--- src/rtl/imem_loader_pkg.sv ---
// imem_loader_pkg: shared types and frame constants for the program loader
package imem_loader_pkg;
   typedef enum logic [2:0] {S_SYNC, S_LEN, S_DATA, S_CSUM, S_HOLD, S_RUN, S_ERR} state_t;
   localparam logic [7:0] SYNC_DEFAULT = 8'hA5;
   localparam int LEN_W = 9;
endpackage

--- src/rtl/imem_loader.sv ---
// imem_loader: framed byte-stream loader into instruction memory, holds CPU in reset until checksum verifies
//   clk, reset            : clock, synchronous active-high reset
//   in_valid/in_ready/in_data : byte stream input handshake
//   mem_we/mem_addr/mem_wdata : registered instruction-memory byte write port
//   cpu_reset, done, error    : CPU reset, load complete, last frame rejected
module imem_loader
   import imem_loader_pkg::*;
#(
   parameter int MEM_BYTES = 256,
   parameter int ADDR_W = 8,
   parameter logic [7:0] SYNC_BYTE = SYNC_DEFAULT,
   parameter int RST_HOLD = 4
) (
   input  logic              clk,
   input  logic              reset,
   input  logic              in_valid,
   output logic              in_ready,
   input  logic [7:0]        in_data,
   output logic              mem_we,
   output logic [ADDR_W-1:0] mem_addr,
   output logic [7:0]        mem_wdata,
   output logic              cpu_reset,
   output logic              done,
   output logic              error
);
   localparam int HW = (RST_HOLD > 1) ? $clog2(RST_HOLD) : 1;
   state_t state, state_n;
   logic [LEN_W-1:0] cnt, len2;
   logic [ADDR_W-1:0] addr;
   logic [7:0] acc_x;
   logic [HW-1:0] hcnt;
   logic acc;
   assign in_ready = state != S_HOLD;
   assign cpu_reset = state != S_RUN;
   assign done = state == S_RUN;
   assign error = state == S_ERR;
   assign acc = in_valid && in_ready;
   assign len2 = {in_data, 1'b0};
   always_ff @(posedge clk)
      state <= reset ? S_SYNC : state_n;
   always_comb begin
      state_n = state;
      case (state)
         S_SYNC:       if (acc && in_data == SYNC_BYTE) state_n = S_LEN;
         S_LEN:        if (acc) state_n = (in_data == 8'd0 || len2 > LEN_W'(MEM_BYTES)) ? S_ERR : S_DATA;
         S_DATA:       if (acc && cnt == LEN_W'(1)) state_n = S_CSUM;
         S_CSUM:       if (acc) state_n = (in_data == acc_x) ? S_HOLD : S_ERR;
         S_HOLD:       if (hcnt == HW'(RST_HOLD - 1)) state_n = S_RUN;
         S_RUN, S_ERR: if (acc && in_data == SYNC_BYTE) state_n = S_LEN;
         default:      state_n = S_SYNC;
      endcase
   end
   always_ff @(posedge clk) begin
      if (reset) begin
         cnt <= '0;
         addr <= '0;
         acc_x <= '0;
         hcnt <= '0;
         mem_we <= 1'b0;
         mem_addr <= '0;
         mem_wdata <= '0;
      end else begin
         mem_we <= acc && state == S_DATA;
         hcnt <= (state == S_HOLD) ? hcnt + 1'b1 : '0;
         if (acc && state == S_LEN) begin
            cnt <= len2;
            addr <= '0;
            acc_x <= '0;
         end
         if (acc && state == S_DATA) begin
            mem_addr <= addr;
            mem_wdata <= in_data;
            addr <= addr + 1'b1;
            acc_x <= acc_x ^ in_data;
            cnt <= cnt - 1'b1;
         end
      end
   end
endmodule
--- config.mk ---
export PLATFORM = asap7
export DESIGN_NAME = imem_loader
export DESIGN_NICKNAME = d
export VERILOG_FILES = /design/src/rtl/imem_loader_pkg.sv /design/src/rtl/imem_loader.sv
export SDC_FILE = /design/constraint.sdc
export NUM_CORES = 1
export LEC_CHECK = 0
export ABC_CLOCK_PERIOD_IN_PS = 250
export BUFFER_PORTS_ARGS = -buffer_cell BUFx2_ASAP7_75t_R
export CAP_MARGIN = 15
export CORE_ASPECT_RATIO = 0.75
export CORE_MARGIN = 3
export CORE_UTILIZATION = 54
export CORNER = TC
export CTS_BUF_LIST = BUFx8_ASAP7_75t_R
export DETAILED_ROUTE_END_ITERATION = 7
export PLACE_DENSITY = 0.79
export SLEW_MARGIN = 20
export SYNTH_ARGS = -nofsm -noshare
export SYNTH_HDL_FRONTEND = slang
export SYNTH_SLANG_ARGS = --single-unit
--- constraint.sdc ---
# times in ps, capacitances in fF
create_clock -name clk -period 250 [get_ports clk]
set_clock_uncertainty 20 [all_clocks]
set_input_delay 75 -clock clk [delete_from_list [all_inputs] [get_ports clk]]
set_output_delay 75 -clock clk [all_outputs]
set_load 2 [all_outputs]
After elaboration in Yosys (flattened, before gate mapping)
Cells that the tools add are included.
{"block": "word_totals", "output_inout_bits": 21, "inputBits": 11, "regBits": 47}
{"block": "classes", "n_eq_ne": 17, "n_addsub": 3, "muxes": 13, "magnitude_cmp": 1, "bitwise": 2, "reduce_logical": 12}
{"op": "8-bit 2-to-1 mux", "count": 3}
{"op": "3-bit 2-to-1 mux", "count": 6}
{"op": "9-bit 2-to-1 mux", "count": 2}
{"op": "3-bit one-hot mux with 5 select lines", "count": 1}
{"op": "3-bit equality test (second input constant)", "count": 3}
{"op": "9-bit by 1-bit equality test with 1-bit output (second input constant)", "count": 1}
{"op": "9-bit greater-than comparator (second input constant)", "count": 1}
{"op": "9-bit by 1-bit subtractor with 9-bit output (second input constant)", "count": 1}
{"op": "8-bit by 1-bit adder with 8-bit output (second input constant)", "count": 1}
{"op": "8-bit equality test", "count": 1}
{"op": "8-bit equality test (second input constant)", "count": 1}
{"op": "8-bit zero test", "count": 1}
{"op": "2-bit inequality test (second input constant)", "count": 4}
{"op": "8-bit bitwise XOR", "count": 1}
{"op": "3-bit by 2-bit equality test with 1-bit output (second input constant)", "count": 2}
{"op": "3-bit inequality test (second input constant)", "count": 2}
{"op": "1-bit logical AND", "count": 5}
{"op": "5-bit AND reduction", "count": 1}
{"op": "3-bit by 1-bit equality test with 1-bit output (second input constant)", "count": 1}
{"op": "3-bit zero test", "count": 1}
{"op": "3-bit OR reduction", "count": 1}
{"op": "2-bit by 1-bit adder with 2-bit output (second input constant)", "count": 1}
{"op": "2-bit equality test (second input constant)", "count": 1}
{"op": "2-bit 2-to-1 mux", "count": 1}
{"op": "other kinds (5)", "count": 5}

Logic depth before layout (Yosys ltp)
Gate-level depths: netlist of the first run.
{"block": "logic_depth", "ltp_word": 5, "mapped_depth": 7}

Worst setup path after synthesis of the first run
Ideal clock, no wire load.
{"block": "synth_path", "kind": "register to register", "start": "reg addr[1]", "end": "reg addr[7]", "setup_slack_ps": -33.7, "path_stages_with_launch": 6, "t_arrival_ps": 248.0, "synth_period_minus_slack_ps": 283.7, "n_path_buf": 0, "path_cell_list": "DFFHQNx1 > OR3x1 > OR5x1 > OR3x1 > XOR2x2 > AND2x4"}
{"block": "synth_between", "elab_chain_cells": 2}
{"item": "start, declared", "line_no": "imem_loader.sv:29", "source": "logic [ADDR_W-1:0] addr;"}
{"item": "start signal, assigned", "line_no": "imem_loader.sv:73", "source": "addr <= addr + 1'b1;"}
{"item": "8-bit by 1-bit adder with 8-bit output", "line_no": "imem_loader.sv:73"}
{"item": "8-bit 2-to-1 mux", "line_no": "imem_loader.sv:70", "source": "if (acc && state == S_DATA) begin"}
No other way between the ends.
A chain may end at the register's enable or synchronous reset.

Final worst setup path of the first run
{"block": "layout_path", "start": "reg state[0]", "end": "out done"}
{"block": "layout_between", "elab_chain_cells": 1}
{"item": "start, declared", "line_no": "imem_loader.sv:27", "source": "state_t state, state_n;"}
{"item": "start signal, assigned", "line_no": "imem_loader.sv:40", "source": "state <= reset ? S_SYNC : state_n;"}
{"item": "3-bit equality test", "line_no": "imem_loader.sv:35", "source": "assign done = state == S_RUN;"}
{"item": "end, declared", "line_no": "imem_loader.sv:23", "source": "output logic done,"}
No other way between the ends.

==> results of run 1 <==
routing by layer:
layer	GRT usage, %	vias up	routed length, um
M4	1.710	36	110
M6	0	0	0
M1	-	1168	-
M3	9.463	208	413
M5	1.441	0	32
M2	10.93	1575	335
M7	0	-	0
flip-flops by register name, indices dropped and copies added, names as in the netlist:
register and flops:
hcnt 2, addr 8, cnt 9, mem_addr 8, acc_x 8, mem_we 1
state 3, mem_wdata 8
per-stage QoR:
stage                     power [mW]  TNS [ps]
final                         0.6216     -1386
after global routing          0.6341     -1543
after CTS                     0.6050     -1065
after detailed placement      0.4309     -1289
after global placement        0.4293     -1248
after floorplan               0.3837    -233.6
final cells by class:
cell class | count | area (um^2) | share of cell area [%]
well taps | 50 | 1.458 | 2.952
flip-flops and latches | 47 | 13.72 | 27.78
clock inverters | 3 | 0.2333 | 0.4724
clock buffers | 5 | 0.8748 | 1.771
multi-input cells | 184 | 20.32 | 41.16
inverters | 36 | 1.648 | 3.336
repair buffers | 111 | 11.12 | 22.53
worst max-delay path by stage:
| stage | from | endpoint | slack (ps) | cells after the start |
|---|---|---|---|---|
| 3_3_place_gp | in_data[3] | state[2] | -53 | 6 |
| 3_5_place_dp | in_data[3] | state[2] | -56 | 6 |
| 4_1_cts | state[0] | done | -54 | 5 |
| 2_1_floorplan | state[1] | addr[7] | -31 | 5 |
| 6_report | state[0] | done | -55 | 5 |
| 5_1_grt | state[0] | done | -61 | 5 |
Yosys cell counts (2+ instances only):
cell / number / area, um^2
AND4x1: 6 / 0.6124
XOR2x2: 3 / 0.4811
OA21x2: 20 / 2.041
AND3x4: 2 / 0.4082
AND2x4: 2 / 0.2916
XNOR2x2: 9 / 1.443
AND2x2: 6 / 0.5249
AO21x1: 13 / 1.137
BUFx2: 5 / 0.3645
OR5x1: 3 / 0.3499
OAI21x1: 5 / 0.5832
OA211x2: 25 / 2.916
DFFHQNx1: 47 / 13.71
BUFx3: 5 / 0.4374
AO32x1: 5 / 0.5832
AND5x1: 2 / 0.2333
BUFx6f: 2 / 0.2916
NOR2x1: 12 / 1.050
OR3x1: 13 / 1.137
XNOR2x1: 2 / 0.3499
OR2x2: 9 / 0.7873
AND3x1: 10 / 0.8748
NAND2x1: 23 / 2.012
OR4x1: 3 / 0.3062
INVx1: 35 / 1.531
BUFx4f: 4 / 0.4666
AOI21x1: 3 / 0.3499
cell families (layout without fill, tap and decap cells):
logic type / after synthesis / count (layout) / synth area share, %
xor gates and xnor gates: 14 / 14 / 6.270
buffers and inverters: 52 / 155 / 8.722
AOI/OAI and AO/OA: 74 / 74 / 22.39
and+or+nand+nor: 94 / 96 / 24.84
DFF: 47 / 47 / 37.78
where the power goes:
| part | switching, mW | internal, mW | total, mW |
|---|---|---|---|
| logic | 0.0972 | 0.123 | 0.220 |
| clock network | 0.0810 | 0.0737 | 0.155 |
| registers | 0.00639 | 0.241 | 0.247 |
timing repair:
item                                    in CTS  in global routing
endpoints found under the setup margin      47                 48
pin swaps                                   10                 16
gates resized for setup                     21                 27
setup buffers                               16                 10
gates cloned                                 2                  4
==> impl_metrics.tcl, run 1 <==
set metrics [dict create \
    cts_inserted_buffers 5 \
    final_common_cell "BUFx3" \
    final_max_slew_viol_count 0 \
    drc 0 \
    hp-class "in2reg" \
    routedWlPerCell_um 2.041 \
    crit_arrival_ps 210 \
    clk_latency_ps 50 \
    slowest_delay_ps 57 \
    cts_buffer_depth 2 \
    gp_congestion 0.5644 \
    fp.coreArea_um2 63.42 \
    synth_async_sr_flop_share_pct 0 \
    period_share_pct 121.9 \
    die_h_um 13.10 \
    rr_worst_depth 8 \
    path_delay_family "buffers and inverters" \
    syn_avg_cell_area_um2 0.1291 \
    tritoncts "built" \
    antenna_cells 0 \
    fin_util_pct 77.86 \
    fill_cells 282 \
    via_per_inst 6.851 \
    power_leakage_nw 62.60 \
    grt_pass1_wl_um 1285 \
    cts_root_buffer "BUFx8" \
    r2r_slack_ps -49 \
    max_slew_margin_pct 82.75 \
    cp_slowest_cell "DFFHQNx1" \
    hold_start "reset" \
    synth_nets 292 \
    tightest_slew_ps 55.21 \
    min_delay_worst_endpoint "cnt[2]" \
    final_area_um2 49.38 \
    rr_startpoint "state[1]" \
    status "complete, but fails checks" \
    fmax_mhz 3281 \
    rsz0062_at_grt "yes" \
    drive_gt1_share_pct 55.44 \
    antenna_left 0 \
    ys_dominant_reg_cell "DFFHQNx1" \
    vias 2987 \
    yosys_warnings 1 \
    hold_buffers 0 \
    setup-violations-final 41 \
    h-tree-depth 2 \
    synth_area_um2 36.28 \
    io_pins 32 \
    path_buf_inv 4 \
    path_clk_slew_ps 19 \
    cap_violations 0 \
    worstSetupEndpointType "output port" \
    crit_path_cell_trace "BUFx3, BUFx6f, OR3x1, INVx1, BUFx3" \
    failed_checks "negative setup slack" \
    vdd_drop_max_mv 4.365 \
    ys_types 34 \
    first_iter_violations 85 \
    die-area_um2 202.5 \
    critical_path_class "reg2out" \
    num_rows 25 \
    grt_usage_pct 4.876 \
    initial_core_util_pct 57.20 \
    timing.rr.end "acc_x[5]" \
    dp_slack_ps -55.61 \
    fin_cells 436 \
    clock-sinks 47 \
    startpoint_type "flip-flop" \
    power.density_nw_per_um2 12590 \
    holdWs_ps 31.59 \
    hold_viol 0 \
    place_hpwl_um 585.2 \
    io_buffers 31 \
    grt_max_degree 34 \
    holdPathStages 2 \
    period_needed_ps 304.8 \
    crit_required_ps 155 \
    dp_cells 397 \
    synth_seq_cells 47 \
    overflow 0 \
    fin_ws_ps -54.80 \
    syn_to_final_growth_pct 36.13 \
    cp_common_cell "BUFx3" \
    first_pass_iters 4 \
    grt_pass1_vias 2605 \
    critPathMaxFanout 3 \
    die_width_um 15.46 \
    final_nets 396 \
    synth-seq-area-share_pct 37.78 \
    drt_wl_total_um 890 \
    layout_common_cells "55 x BUFx3, 46 x DFFHQNx1, 33 x INVx1" \
    postPlaceCellArea_um2 43.55 \
    postSynthCellCount 281 \
]
Power figures use the tool's default switching activity.
==> inputs of run 2 (changes only) <==
- SKIP_LAST_GASP: unset -> 1
==> run 2 against run 1 <==
Net effect:
- the flow still finishes with violations (negative setup slack)
- cell area fell by 0.12%
- critical endpoint unchanged
- setup slack improved by 0.089 ps
- flip-flop and latch count did not move
- power barely moved
- worst hold slack improved by 0.17 ps
==> impl_metrics.tcl, run 2 (synthesis results as in run 1) <==
set metrics [dict create \
    fin_ws_ps -54.71 \
    crit_arrival_ps 210 \
    routedWlPerCell_um 2.032 \
    startpoint_type "flip-flop" \
    first_pass_iters 4 \
    overflow 0 \
    layout_common_cells "55 x BUFx3, 46 x DFFHQNx1, 33 x INVx1" \
    multi_input_area_um2 20.27 \
    power.density_nw_per_um2 12600 \
    layout.area.seq_um2 13.72 \
    hold_buffers 0 \
    dr_wl_m3_um 405 \
    critical_path_class "reg2out" \
    largest_reg_flops 9 \
    rr_worst_depth 8 \
    worstSetupEndpointType "output port" \
    grt_usage_pct 4.876 \
    final_max_slew_viol_count 0 \
    drive_gt1_share_pct 55.18 \
    grt_max_degree 34 \
    grt_pass1_vias 2605 \
    top_register "cnt" \
    setup-violations-final 41 \
    num_rows 25 \
    via_per_inst 6.796 \
    fill_cells 283 \
    clk_latency_ps 50 \
    period_needed_ps 304.7 \
    rsz0062_at_grt "yes" \
    cts_root_buffer "BUFx8" \
    final_nets 396 \
    failed_checks "negative setup slack" \
    hp-class "in2reg" \
    fmax_mhz 3282 \
    place_hpwl_um 585.2 \
    fin_util_pct 77.77 \
    holdPathStages 2 \
    period_share_pct 121.9 \
    antenna_cells 0 \
    vdd_drop_max_mv 4.359 \
    cts_buffer_depth 2 \
    die_width_um 15.46 \
    drc 0 \
    dp_cells 397 \
    initial_core_util_pct 57.20 \
    crit_required_ps 155 \
    wl_m4_um 112 \
    tritoncts "built" \
    fin_cells 436 \
    hold_viol 0 \
    die_h_um 13.10 \
    die-area_um2 202.5 \
    setup_tns_ps -1403 \
    gp_congestion 0.5644 \
    final_common_cell "BUFx3" \
    cap_violations 0 \
    vias 2963 \
    io_buffers 31 \
    grt_pass1_wl_um 1285 \
    io_pins 32 \
    postPlaceCellArea_um2 43.55 \
    critPathMaxFanout 3 \
    tightest_slew_ps 55.65 \
    clock-sinks 47 \
    path_clk_slew_ps 19 \
    power_leakage_nw 62.49 \
    h-tree-depth 2 \
    drt_wl_total_um 886 \
    status "complete, but fails checks" \
    m2Wirelength_um 335 \
    antenna_left 0 \
    final_area_um2 49.32 \
    dp_slack_ps -55.61 \
    fp.coreArea_um2 63.42 \
    top_layer "M5" \
    max_slew_margin_pct 82.61 \
    first_iter_violations 76 \
    syn_to_final_growth_pct 35.97 \
    cts_inserted_buffers 5 \
]
run 2: changes by cell type in the layout (fill, tap and decap cells not counted):
cell	change
NAND2x1	+1
NAND2x2	-1
run 2: critical path, cell delays in order, from the launching register on:
cell	delay, ps
DFFHQNx1	57
BUFx3	25
BUFx6f	17
OR3x1	30
INVx1	11
BUFx3	19
run 2: routing by layer:
| layer | vias up | global-route usage, % |
|---|---|---|
| M7 | - | 0 |
| M6 | 0 | 0 |
| M4 | 30 | 1.710 |
| M5 | 0 | 1.441 |
| M2 | 1557 | 10.93 |
| M3 | 208 | 9.463 |
| M1 | 1168 | - |
run 2: through the flow:
stage / hold slack, ps / power, mW
finish: 31.76 / 0.6216
global route: 31.03 / 0.6340
CTS: 29.96 / 0.6050
detailed placement: 51.22 / 0.4309
global placement: 49.83 / 0.4293
floorplan: 47.89 / 0.3837
run 2: cell type report:
type	instances	share of cell area, %
well taps	50	2.956
repair buffers	111	22.55
clock inverters	3	0.4730
clock buffers	5	1.774
flip-flops and latches	47	27.82
inverters	36	3.340
multi-input cells	184	41.09
run 2: power breakdown:
group | internal, mW | switching, mW
combinational | 0.123 | 0.0975
clock | 0.0737 | 0.0808
sequential | 0.241 | 0.00641
run 2: final timing paths:
path             from        to  slack [ps]
max          state[0]      done         -55
max reg2reg  state[1]  acc_x[5]         -49
min             reset    cnt[2]          32
min reg2reg   addr[6]   addr[6]          54
run 2: repair_timing:
item,in CTS,in global routing
gates cloned,2,4
pin swaps,9,17
setup buffers,16,10
setup endpoints to repair,47,48
gates resized for setup,21,26
==> inputs of run 3 (changes only) <==
- BUFFER_PORTS_ARGS: -buffer_cell BUFx2_ASAP7_75t_R -> -buffer_cell BUFx3_ASAP7_75t_R
- CELL_PAD_IN_SITES_DETAIL_PLACEMENT: unset -> 0
- CELL_PAD_IN_SITES_GLOBAL_PLACEMENT: unset -> 1
- CORE_UTILIZATION: 54 -> 43
- PLACE_DENSITY: 0.79 -> unset
- PLACE_DENSITY_LB_ADDON: unset -> 0.1
==> run 3 against run 2 <==
Net effect:
- the flow still finishes with violations (negative setup slack)
- combinational power decreased by 8%
- worst hold slack got worse by 7.7 ps
- critical path depth decreased by 1
- via count decreased by 3.1%
- sequential share of layout area decreased by 0.21 points
- non-clock buffer count decreased by 4
- global-route usage decreased by 0.43 points
- largest cell class unchanged
==> impl_metrics.tcl, run 3 (synthesis results as in run 1) <==
set metrics [dict create \
    fin_cells 439 \
    crit_path_cell_trace "BUFx3, OR3x1, INVx1, BUFx3" \
    crit_cells 4 \
    layout.area.seq_um2 13.73 \
    routedWlPerCell_um 1.986 \
    grt_pass1_vias 2558 \
    startpoint_type "flip-flop" \
    rr_startpoint "state[2]" \
    top_register "cnt" \
    via_per_inst 6.540 \
    final_max_slew_viol_count 0 \
    critical_path_class "reg2out" \
    failed_checks "negative setup slack" \
    cts_root_buffer "BUFx8" \
    switchingPower_mw 0.1760 \
    hp-class "in2reg" \
    final_common_cell "BUFx3" \
    place_hpwl_um 606.7 \
    fin_ws_ps -58.23 \
    tightest_slew_ps 50.06 \
    setup_tns_ps -1800 \
    drive_gt1_share_pct 55.35 \
    cts_buffer_depth 2 \
    layout_common_cells "81 x BUFx3, 45 x DFFHQNx1, 34 x INVx1" \
    slowest_delay_ps 75 \
    io_pins 32 \
    grt_max_degree 34 \
    fp.coreArea_um2 79.61 \
    antenna_left 0 \
    dp_cells 406 \
    fill_cells 403 \
    worstSetupEndpointType "output port" \
    cts_inserted_buffers 5 \
    hold_buffers 0 \
    path_delay_family "flip-flops" \
    crit_required_ps 155 \
    vdd_drop_max_mv 5.042 \
    first_pass_iters 4 \
    crit_end "done" \
    period_needed_ps 308.2 \
    p_clk_share_pct 24.9 \
    tritoncts "built" \
    power_leakage_nw 63.00 \
    final_nets 393 \
    max_slew_margin_pct 84.35 \
    final_area_um2 49.75 \
    rr_worst_depth 9 \
    grt_pass1_wl_um 1332 \
    dr_wl_m3_um 375 \
    path_buf_inv 3 \
    antenna_cells 0 \
    overflow 0 \
    h-tree-depth 2 \
    die_h_um 13.95 \
    multi_input_area_um2 20.76 \
    period_share_pct 123.3 \
    status "complete, but fails checks" \
    p_sw_share_pct 29.36 \
    drc 0 \
    rsz0062_at_grt "yes" \
    critPathLaunch "state[2]" \
    first_iter_violations 58 \
    syn_to_final_growth_pct 37.14 \
    gp_congestion 0.5556 \
    m2Wirelength_um 390 \
    power.density_nw_per_um2 12050 \
    fmax_mhz 3244 \
    crit_arrival_ps 213 \
    die-area_um2 231.7 \
    clock-sinks 47 \
    initial_core_util_pct 45.57 \
    internal_power_mw 0.4234 \
    drt_wl_total_um 872 \
    setup-violations-final 49 \
    timing.rr.end "acc_x[4]" \
    vias 2871 \
    num_rows 28 \
    path_clk_slew_ps 18 \
    largest_reg_flops 9 \
    wl_m4_um 84 \
    comb_power_share_pct 33.9 \
    io_buffers 31 \
    die_width_um 16.61 \
    grt_usage_pct 4.449 \
    cap_violations 0 \
    critPathMaxFanout 6 \
    clk_latency_ps 49 \
    r2r_slack_ps -49 \
    hold_viol 0 \
    seq_power_share_pct 41.2 \
    top_layer "M5" \
    cp_slowest_cell "DFFHQNx2" \
    postPlaceCellArea_um2 44.38 \
    cp_common_cell "BUFx3" \
]
## run 3: per-stage QoR
| step | power (mW) | utilization (%) | hold slack [ps] | setup slack (ps) |
|---|---|---|---|---|
| 4_1_cts | 0.5920 | 60.35 | 23.87 | -58.60 |
| 5_1_grt | 0.6158 | 62.49 | 23.82 | -67.09 |
| 2_1_floorplan | 0.3837 | - | 47.89 | -31.40 |
| 3_5_place_dp | 0.4319 | 55.75 | 50.93 | -55.04 |
| 3_3_place_gp | 0.4325 | 55.75 | 50.13 | -52.84 |
| 6_report | 0.5994 | 62.49 | 24.04 | -58.23 |
## run 3: power groups by stage
stage | clock [mW] | sequential, mW | combinational (mW)
floorplan | 0 | 0.257 | 0.126
global placement | 0 | 0.256 | 0.176
detailed placement | 0 | 0.256 | 0.176
CTS | 0.152 | 0.247 | 0.194
global route | 0.157 | 0.247 | 0.211
finish | 0.149 | 0.247 | 0.203
## run 3: layer usage
| layer | GRT usage, % | vias to the layer above |
|---|---|---|
| M1 | - | 1165 |
| M2 | 10.74 | 1530 |
| M3 | 7.819 | 153 |
| M4 | 1.907 | 23 |
| M5 | 1.136 | 0 |
| M6 | 0 | 0 |
| M7 | 0 | - |
## run 3: how the worst min path moves through the flow
stage                     slack [ps]  cells past startpoint       to  startpoint
after floorplan                   48                      2  addr[6]     addr[6]
after global placement            50                      2  addr[6]     addr[6]
after detailed placement          51                      2  addr[6]     addr[6]
after CTS                         24                      2   cnt[0]       reset
after global routing              24                      2  addr[0]       reset
final                             24                      2   cnt[0]       reset
## run 3: final cells by class
class	instances	share of cell area, %
tap	56	3.283
timing repair buffer	107	21.83
sequential	47	27.61
multi-input combinational	185	41.73
inverter	36	3.400
clock buffer	5	1.758
clock inverter	3	0.3810
## run 3: timing repair
item                                    in CTS  in global routing
setup buffers                               12                  9
gates cloned                                 5                  0
pin swaps                                   25                 15
resized for setup                           24                 23
endpoints found under the setup margin      49                 49
